**config.mk**
```make
export PLATFORM = ihp-sg13g2
export DESIGN_NAME = dm_access_ctrl_flat
export DESIGN_NICKNAME = d
export VERILOG_FILES = /design/src/rtl/dm_acc_pkg.sv /design/src/rtl/dm_access_ctrl_if.sv /design/src/rtl/dm_lane_unit.sv /design/src/rtl/dm_access_ctrl.sv /design/src/flat_wrapper.sv
export SDC_FILE = /design/constraint.sdc
export NUM_CORES = 1
export LEC_CHECK = 0
export BUFFER_PORTS_ARGS = -buffer_cell sg13g2_buf_2
export CAP_MARGIN = 5
export CORE_MARGIN = 22
export CORE_UTILIZATION = 50
export CTS_CLUSTER_DIAMETER = 60
export DETAILED_ROUTE_END_ITERATION = 6
export GPL_TIMING_DRIVEN = 0
export HOLD_SLACK_MARGIN = 0.02
export PLACE_DENSITY = 0.82
export SYNTH_ARGS = -nofsm -noshare
export SYNTH_HDL_FRONTEND = slang
export SYNTH_SLANG_ARGS = --single-unit
export TNS_END_PERCENT = 20
```
**constraint.sdc**
```tcl
create_clock -name clk -period 1.3 [get_ports clk]
set_clock_uncertainty 0.05 [all_clocks]
set_input_delay 0.13 -clock clk [delete_from_list [all_inputs] [get_ports clk]]
set_output_delay 0.13 -clock clk [all_outputs]
set_load 0.05 [all_outputs]
```
**src/rtl/dm_acc_pkg.sv**
```systemverilog
// Shared types for the data-memory access controller.
// Size codes, FSM states and the alignment rule.
package dm_acc_pkg;

   localparam logic [1:0] SZ_BYTE = 2'b00;
   localparam logic [1:0] SZ_HALF = 2'b01;
   localparam logic [1:0] SZ_WORD = 2'b10;

   typedef enum logic [2:0] {
      ST_IDLE,
      ST_LOAD,
      ST_READ,
      ST_WRITE,
      ST_RESP,
      ST_ERR
   } st_t;

   function automatic logic is_aligned(
      input logic [1:0] size,
      input logic [1:0] a
   );
      logic ok;
      case (size)
         SZ_BYTE: ok = 1'b1;
         SZ_HALF: ok = ~a[0];
         SZ_WORD: ok = (a == 2'b00);
         default: ok = 1'b0;
      endcase
      return ok;
   endfunction

endpackage

```
**src/rtl/dm_access_ctrl_if.sv**
```systemverilog
// Request/response handshake between MEM stage and controller.
// master = pipeline side, slave = controller side.
interface dm_access_ctrl_if #(
   parameter int ADDR_W = 10
);
   logic              req_valid;
   logic              req_ready;
   logic              req_we;
   logic [1:0]        req_size;
   logic              req_signed;
   logic [ADDR_W-1:0] req_addr;
   logic [31:0]       req_wdata;
   logic              rsp_valid;
   logic [31:0]       rsp_rdata;
   logic              rsp_err;

   modport master (
      output req_valid, req_we, req_size,
      output req_signed, req_addr, req_wdata,
      input  req_ready, rsp_valid, rsp_rdata, rsp_err
   );

   modport slave (
      input  req_valid, req_we, req_size,
      input  req_signed, req_addr, req_wdata,
      output req_ready, rsp_valid, rsp_rdata, rsp_err
   );
endinterface

```
**src/rtl/dm_lane_unit.sv**
```systemverilog
// Little-endian lane handling for the data memory.
// Extracts/extends load lanes and merges store lanes.
module dm_lane_unit
   import dm_acc_pkg::*;
(
   input  logic [31:0] rd_word,
   input  logic [31:0] old_word,
   input  logic [31:0] wdata,
   input  logic [1:0]  lane,
   input  logic [1:0]  size,
   input  logic        sgn,
   output logic [31:0] ext,
   output logic [31:0] merged
);

   logic [7:0]  b;
   logic [15:0] h;

   // Pick the addressed lane and extend it to 32 bits.
   always_comb begin
      b   = rd_word[{lane, 3'b000} +: 8];
      h   = lane[1] ? rd_word[31:16] : rd_word[15:0];
      ext = rd_word;
      case (size)
         SZ_BYTE: ext = {{24{sgn & b[7]}}, b};
         SZ_HALF: ext = {{16{sgn & h[15]}}, h};
         default: ext = rd_word;
      endcase
   end

   // Replace only the target lane of the old word.
   always_comb begin
      merged = old_word;
      case (size)
         SZ_BYTE: merged[{lane, 3'b000} +: 8] = wdata[7:0];
         SZ_HALF: merged[{lane[1], 4'b0000} +: 16] = wdata[15:0];
         default: merged = wdata;
      endcase
   end

endmodule

```
**src/rtl/dm_access_ctrl.sv**
```systemverilog
// CPU-side initiator for the 1 KiB data memory.
// Byte/half/word loads and stores, RMW for sub-word stores.
module dm_access_ctrl
   import dm_acc_pkg::*;
#(
   parameter int ADDR_W = 10,
   parameter int DATA_W = 32
) (
   input  logic              clk,
   input  logic              rst_n,
   dm_access_ctrl_if.slave   bus,
   output logic [ADDR_W-1:0] dm_addr,
   output logic [DATA_W-1:0] dm_din,
   output logic              dm_we,
   input  logic [DATA_W-1:0] dm_dout
);

   st_t               state;
   st_t               nxt;
   logic              we_q;
   logic              sgn_q;
   logic [1:0]        size_q;
   logic [ADDR_W-1:0] addr_q;
   logic [31:0]       wdata_q;
   logic [31:0]       merge_q;
   logic [31:0]       rdata_q;
   logic              err_q;
   logic [31:0]       ext;
   logic [31:0]       merged;
   logic              accept;
   logic              ok;

   dm_lane_unit u_lane (
      .rd_word  (dm_dout),
      .old_word (merge_q),
      .wdata    (wdata_q),
      .lane     (addr_q[1:0]),
      .size     (size_q),
      .sgn      (sgn_q),
      .ext      (ext),
      .merged   (merged)
   );

   assign ok     = is_aligned(bus.req_size, bus.req_addr[1:0]);
   assign accept = bus.req_valid & bus.req_ready;

   assign dm_addr       = {addr_q[ADDR_W-1:2], 2'b00};
   assign dm_din        = merged;
   assign bus.rsp_rdata = rdata_q;
   assign bus.rsp_err   = err_q;

   // State register; reset forces IDLE and drops dm_we at once.
   always_ff @(posedge clk or negedge rst_n) begin
      if (!rst_n) state <= ST_IDLE;
      else        state <= nxt;
   end

   // Next-state and state-decoded strobes.
   always_comb begin
      nxt           = state;
      bus.req_ready = 1'b0;
      bus.rsp_valid = 1'b0;
      dm_we         = 1'b0;
      case (state)
         ST_IDLE: begin
            bus.req_ready = 1'b1;
            if (bus.req_valid) begin
               unique case (1'b1)
                  !ok:
                     nxt = ST_ERR;
                  ok && !bus.req_we:
                     nxt = ST_LOAD;
                  ok && bus.req_we && bus.req_size == SZ_WORD:
                     nxt = ST_WRITE;
                  ok && bus.req_we && bus.req_size != SZ_WORD:
                     nxt = ST_READ;
               endcase
            end
         end
         ST_LOAD:  nxt = ST_RESP;
         ST_READ:  nxt = ST_WRITE;
         ST_WRITE: begin
            dm_we = 1'b1;
            nxt   = ST_RESP;
         end
         ST_ERR:   nxt = ST_RESP;
         ST_RESP: begin
            bus.rsp_valid = 1'b1;
            nxt           = ST_IDLE;
         end
         default:  nxt = ST_IDLE;
      endcase
   end

   // Request latch, RMW capture and response data.
   always_ff @(posedge clk or negedge rst_n) begin
      if (!rst_n) begin
         we_q    <= 1'b0;
         sgn_q   <= 1'b0;
         size_q  <= 2'b00;
         addr_q  <= '0;
         wdata_q <= '0;
         merge_q <= '0;
         rdata_q <= '0;
         err_q   <= 1'b0;
      end else begin
         if (accept) begin
            we_q    <= bus.req_we;
            sgn_q   <= bus.req_signed;
            size_q  <= bus.req_size;
            addr_q  <= bus.req_addr;
            wdata_q <= bus.req_wdata;
         end
         case (state)
            ST_LOAD: begin
               rdata_q <= ext;
               err_q   <= 1'b0;
            end
            ST_READ:  merge_q <= dm_dout;
            ST_WRITE: begin
               rdata_q <= '0;
               err_q   <= 1'b0;
            end
            ST_ERR: begin
               rdata_q <= '0;
               err_q   <= 1'b1;
            end
            default: ;
         endcase
      end
   end

   logic unused_we;
   assign unused_we = we_q;

endmodule

```
**src/flat_wrapper.sv**
```systemverilog
// flat-port wrapper written by rule: the top's interface ports become plain ports
module dm_access_ctrl_flat import dm_acc_pkg::*;
#(
   parameter int ADDR_W = 10,
   parameter int DATA_W = 32
)
  (clk, rst_n, dm_addr, dm_din, dm_we, dm_dout, bus_req_valid, bus_req_we, bus_req_size, bus_req_signed, bus_req_addr, bus_req_wdata, bus_req_ready, bus_rsp_valid, bus_rsp_rdata, bus_rsp_err);
  dm_access_ctrl_if #(.ADDR_W(ADDR_W)) bus_i ();
  input  logic clk;
  input  logic rst_n;
  output logic [ADDR_W-1:0] dm_addr;
  output logic [DATA_W-1:0] dm_din;
  output logic dm_we;
  input  logic [DATA_W-1:0] dm_dout;
  input wire logic [$bits(bus_i.req_valid)-1:0] bus_req_valid;
  input wire logic [$bits(bus_i.req_we)-1:0] bus_req_we;
  input wire logic [$bits(bus_i.req_size)-1:0] bus_req_size;
  input wire logic [$bits(bus_i.req_signed)-1:0] bus_req_signed;
  input wire logic [$bits(bus_i.req_addr)-1:0] bus_req_addr;
  input wire logic [$bits(bus_i.req_wdata)-1:0] bus_req_wdata;
  output wire logic [$bits(bus_i.req_ready)-1:0] bus_req_ready;
  output wire logic [$bits(bus_i.rsp_valid)-1:0] bus_rsp_valid;
  output wire logic [$bits(bus_i.rsp_rdata)-1:0] bus_rsp_rdata;
  output wire logic [$bits(bus_i.rsp_err)-1:0] bus_rsp_err;
  assign bus_i.req_valid = bus_req_valid;
  assign bus_i.req_we = bus_req_we;
  assign bus_i.req_size = bus_req_size;
  assign bus_i.req_signed = bus_req_signed;
  assign bus_i.req_addr = bus_req_addr;
  assign bus_i.req_wdata = bus_req_wdata;
  assign bus_req_ready = bus_i.req_ready;
  assign bus_rsp_valid = bus_i.rsp_valid;
  assign bus_rsp_rdata = bus_i.rsp_rdata;
  assign bus_rsp_err = bus_i.rsp_err;
  dm_access_ctrl #(.ADDR_W(ADDR_W), .DATA_W(DATA_W)) u_core (.clk(clk), .rst_n(rst_n), .bus(bus_i), .dm_addr(dm_addr), .dm_din(dm_din), .dm_we(dm_we), .dm_dout(dm_dout));
endmodule
```
=== Word-level counts from Yosys, hierarchy flattened ===
Index checks and enable logic that the tools add are counted.
W data, S select, Z words.

* Eq/ne operators: 10
* Shift operators: 5
* Bitwise logic cells: 4
* $add $sub $neg: 2
* Reduce and logical (&&, ||, !) cells: 15
* Mux-type cells: 14

{| class="wikitable"
|+ Operators with widths
! cell !! number
|-
| $pmux W32 S2 || 3
|-
| $bwmux W32 || 2
|-
| $shift A16 B7 Y32 const A || 1
|-
| $shift A8 B7 Y32 const A || 1
|-
| $shiftx A16 B7 Y32 || 1
|-
| $shiftx A32 B6 Y8 || 1
|-
| $shiftx A8 B7 Y32 || 1
|-
| $mux W16 || 1
|-
| $neg A5 Y7 || 2
|-
| $pmux W3 S4 || 1
|-
| $pmux W3 S3 || 1
|-
| $eq A3 B2 Y1 const B || 2
|-
| $eq A3 B3 Y1 const B || 2
|-
| $logic_not A2 Y1 || 3
|-
| $eq A2 B1 Y1 const B || 2
|-
| $logic_and A1 B1 Y1 || 4
|-
| $ne A2 B2 Y1 const B || 2
|-
| $reduce_bool A2 Y1 || 2
|-
| $reduce_or A2 Y1 || 2
|-
| $and A1 B1 Y1 || 3
|-
| $eq A3 B1 Y1 const B || 1
|-
| $logic_not A3 Y1 || 1
|-
| $mux W1 || 3
|-
| $mux W3 || 1
|-
| other kinds (6) || 7
|}

* Output and inout port bits: 78
* Input port bits: 81
* Bits in registers: 113
* Logic and storage cells: 58

=== Depth between registers and ports, before layout ===
* Depth after elaboration: 7
* Mapped depth: 8
* Mapped depth without buffers: 5

=== By module ===
A second synthesis with hierarchy kept.

* Cells, all modules: 591
* Area total of the unflattened synthesis: 11,059.3 um2

{| class="wikitable"
|+ Modules (own cells, without submodules)
! module !! area each (um2) !! instances !! cells each !! seq. area each (um2)
|-
| dm_access_ctrl || 8,435.1 || 1 || 341 || 5,535.7
|-
| dm_lane_unit || 2,624.2 || 1 || 250 || 0.0
|}

=== Least setup slack after synthesis ===
OpenSTA, ideal clock, no wires.

* Kind: register to output
* Start point: register u_core.addr_q[0]
* End point: output port dm_din[20]
* Slack: 0.040 ns
* Path buffers: 3
* Stages on the path, launching flop included: 9
* Required time: 1.120 ns
* Arrival: 1.080 ns
* Cells stage by stage: dfrbpq_1 > buf_8 > nand2b_1 > buf_4 > and2_1 > buf_2 > and2_1 > a21oi_1 > o21ai_1

* Cells in the longest elaborated chain, start to end: 4
* Elaborated cells on any way between the ends: 5
* Those cells by class: add/sub (1); shift (2); mux (2)

{| class="wikitable"
|+ Ends and longest elaborated chain
! element !! RTL line !! text
|-
| start, declared || dm_access_ctrl.sv:23 || <nowiki>logic [ADDR_W-1:0] addr_q;</nowiki>
|-
| start signal, assigned || dm_access_ctrl.sv:111 || <nowiki>addr_q <= bus.req_addr;</nowiki>
|-
| $neg A5 Y7 * || dm_lane_unit.sv:35 || <nowiki>SZ_BYTE: merged[{lane, 3'b000} +: 8] = wdata[7:0];</nowiki>
|-
| $shiftx A8 B7 Y32 / $shift A8 B7 Y32 (equally long branches) || dm_lane_unit.sv:35 ||
|-
| $bwmux W32 * || dm_lane_unit.sv:35 ||
|-
| $pmux W32 S2 * || dm_lane_unit.sv:34 || <nowiki>case (size)</nowiki>
|-
| end, declared || flat_wrapper.sv:12 || <nowiki>output logic [DATA_W-1:0] dm_din;</nowiki>
|}

Every way passes the cells marked *; elsewhere a longest branch is shown, timed or not.

=== Worst setup path after layout ===
* Start point: register u_core.size_q[0]
* End point: output port dm_din[21]

* Cells in the longest elaborated chain, start to end: 2
* Elaborated cells on any way between the ends: 3
* Those cells by class: eq/ne (1); mux (1); reduce/logical (1)

{| class="wikitable"
|+ Ends and longest elaborated chain
! element !! RTL line !! text
|-
| start, declared || dm_access_ctrl.sv:22 || <nowiki>logic [1:0] size_q;</nowiki>
|-
| start signal, assigned || dm_access_ctrl.sv:110 || <nowiki>size_q <= bus.req_size;</nowiki>
|-
| $eq A2 B1 Y1 / $logic_not A2 Y1 (equally long branches) || dm_lane_unit.sv:34 ||
|-
| $pmux W32 S2 * || dm_lane_unit.sv:34 ||
|}

Marks and branches as above.

==> results.cfg <==
[status]
status = complete, but fails checks
failed_checks = fanout limit, setup timing

[critical_path]
worstSetupPathType = reg2out
setup.worst_path.start_class = register
family_of_cells_with_the_greatest_summed_delay_on_the_critical_path = buffers and inverters
path_buf_inv = 5
r2r_end = u_core.bus.rsp_rdata[29]$_DFFE_PN0P_
ff2ff_path_depth = 9
crit_fanout = 6
worstPathArrival_ps = 1480
critical_path.cell_chain = nand2b_2 -> buf_8 -> buf_16 -> buf_16 -> nand2_2 -> buf_8 -> a21oi_2 -> o21ai_1 -> buf_4
worst_r2r_startpoint = u_core.state[0]$_DFFE_PN0P_
worst_setup_path_end_kind = primary output
worst_path_largest_cell_delay_ps = 200
cp_slowest_cell = dfrbpq_2
critical_path_required_ps = 1120
register_to_register_setup_slack_ps = -80

[grt]
grtUsageTotal = 0.137
grt_pass1_vias = 6396
grt_start_max_net_pins = 17
grt-ovfl-total = 0
first_pass_grt_wire_length_mm = 53.6
antenna_found_initial = 0

[hold_path]
hold_removal_path_class = reg2reg
timing.hold.worst.start = u_core.bus.rsp_err$_DFFE_PN0P_
hold_path_depth = 2
hold_end = u_core.bus.rsp_err$_DFFE_PN0P_

[timing]
rsz0062_at_grt = true
finalWorstSetupSlack_ps = -356
max_freq_mhz = 604
max_slew.worst_pin.slew_ps = 281
setup_viol = 43
drv_fanout = 1
layout_min_cycle_time_ps = 1660
maxSlewHeadroom = 0.888
final_min_period_over_clock_period = 1.27
timing.final.max_slew_violations = 0
hold_viol_final = 0

[placed_design]
post_detailed_placement_cell_area_um2 = 12300
pre_cts_ws_ps = -619
gpl.final_weighted_congestion = 0.586
dpl.hpwl_mm = 22.6
number_of_i_o_port_buffers = 156

[floorplanning]
standard_cell_rows = 38
coreArea_um2 = 20800
die-area_um2 = 35800
floorplan.tapcells = 0
initial_utilization = 0.506
ios = 159
die_height_um = 189
die_width_um = 189

[drt]
drt_iter0_drc = 606
postRouteWirelength_mm = 38.4
routed-via-count = 6562
drt_first_pass_iters = 5
route.detailed.vias_per_inst = 7.03
wl_per_cell_um = 41.1
antenna_violating_nets_post_route = 0
drc = 0

[synth]
number_of_different_library_cells_in_the_post_synthesis_netlist = 30
cell_area_after_technology_mapping_um2 = 10500
synth.yosys.seq_area_share = 0.526
most_common_flop_cell_mapped_by_yosys = dfrbpq_1
yosys_register_bits = 113
ys_warn_count = 1
syn_area_per_cell_um2 = 19.5
syn_inst = 540

[final_layout]
finalNetCount = 1002
design_area_um2 = 16800
num_antenna_cells = 0
final_layout_size_suffix_gt1_frac = 0.366
area.growth.synth_to_final_pct = 59.8

[power_and_ir_drop]
max-vdd-ir-drop_v = 0.0179
power.density_nw_per_um2 = 1520
p_leak_nw = 481

[cts]
cts.sinks = 113
cts_tree = built
clk_latency_ps = 380
clk_pin_slew_worst_paths_ps = 20
cts_root_buf = buf_8
cts_made_buffers = 49
clockBufferDepth = 3
ctsHtreeMaxLevel = 5

[flow_run]
maxCapViolations = 0
-- power breakdown --
part	switching, mW	total (mW)	internal (mW)
logic	6.57	12.3	5.71
clock network	1.58	5.26	3.68
registers	0.904	7.98	7.07
-- cell usage in the layout (no fill, tap or decap), types with 2 or more instances in the layout --
cell type and instances:
buf_4 32, nand2_2 25, dfrbpq_2 4, inv_2 2
nand3b_1 4, tielo 2, a21oi_1 6, and2_1 11
nand3_1 3, a221oi_1 2, nor3_1 2, buf_8 73
dlygate4sd3_1 81, a22oi_1 70, a21oi_2 11, o21ai_1 33
inv_1 23, nor2_1 3, nor2_2 4, mux2_1 93
dfrbpq_1 109, nor2b_1 17, nor2b_2 3, nand2b_2 2
nor3_2 2, buf_1 65, buf_2 147, nand2_1 59
and2_2 3, nand2b_1 8, buf_16 32
-- what timing repair did --
| item | CTS | global route |
|---|---|---|
| hold endpoints to repair | 100 | 0 |
| gates cloned | 0 | 0 |
| pin swaps | 35 | 36 |
| setup buffers | 28 | 21 |
| resized for setup | 159 | 43 |
| endpoints found under the setup margin | 94 | 103 |
| hold buffers | 81 | 0 |
-- through the flow --
stage / instances / setup TNS (ps) / hold WS [ps] / util / total power [mW]
after CTS: 921 / -9060 / 233 / 0.801 / 24.5
after global routing: 934 / -12010 / 252 / 0.808 / 26.2
after detailed placement: 749 / -22200 / 226 / 0.592 / 16.6
final: 934 / -9570 / 235 / 0.808 / 25.5
after global placement: 697 / -48070 / 226 / 0.574 / 16.1
after floorplan: 541 / 0 / 177 / - / 13.8
-- layer usage --
metal | track usage | up-vias | share of wire | routed length, µm
Metal5 | 0.0000975 | - | 0.0028 | 107
Metal4 | 0.0318 | 32 | 0.11 | 4410
Metal2 | 0.345 | 3166 | 0.48 | 18300
Metal3 | 0.194 | 592 | 0.41 | 15500
Metal1 | - | 2772 | - | -
-- Yosys cell counts (5+ instances only) --
master / instances / area [µm²]
a21oi_1: 16 / 145
a22oi_1: 70 / 759
and2_1: 14 / 127
buf_1: 12 / 87.1
buf_2: 13 / 118
buf_4: 17 / 247
buf_8: 9 / 212
dfrbpq_1: 113 / 5540
inv_1: 9 / 49.0
mux2_1: 94 / 1710
nand2_1: 73 / 530
nand2_2: 11 / 120
nand2b_1: 9 / 81.6
nor2_1: 5 / 36.3
nor2b_1: 19 / 172
o21ai_1: 33 / 299
-- tightest hold or removal path, cell delays in order (launching register included) --
cell and delay (ps):
dfrbpq_1 180, a21oi_1 40, nor2_1 30
-- cells by family (layout without fill, tap and decap cells) --
kind of cell	count (synthesis)	count (layout)	share of synthesized area
flip-flops	113	113	0.526
multiplexers	94	94	0.162
AND/OR/NAND/NOR	148	148	0.120
other	1	2	0.000689
AO/OA/AOI/OAI	122	122	0.118
buffers and inverters	62	455	0.0727
-- sequential cells by signal (all words and copies together), names as in the netlist --
| name | cells |
|---|---|
| u_core.wdata_q | 32 |
| u_core.size_q | 2 |
| u_core.state | 3 |
| u_core.bus.rsp_rdata | 32 |
| u_core.bus.rsp_err | 1 |
| u_core.addr_q | 10 |
| u_core.sgn_q | 1 |
| u_core.merge_q | 32 |
-- layout make-up --
type / instances / area (µm²)
sequential: 113 / 5540
multi-input combinational: 364 / 4360
timing repair buffer: 334 / 4390
fill: 626 / 4000
inverter: 10 / 58.1
buffer: 47 / 867
clock buffer: 49 / 1500
tie: 2 / 14.5
clock inverter: 15 / 81.6
-- how the worst max path moves through the flow --
stage,cells after the start,end,start,slack [ps]
after floorplan,8,dm_din[20],u_core.addr_q[0]$_DFFE_PN0P_,40
after global placement,1,u_core.wdata_q[28]$_DFFE_PN0P_,rst_n,-460
after detailed placement,10,dm_din[10],u_core.size_q[1]$_DFFE_PN0P_,-620
after CTS,10,dm_din[10],u_core.size_q[1]$_DFFE_PN0P_,-340
after global routing,9,dm_din[21],u_core.size_q[0]$_DFFE_PN0P_,-410
final,9,dm_din[21],u_core.size_q[0]$_DFFE_PN0P_,-360
(Power assumes the default switching activity.)
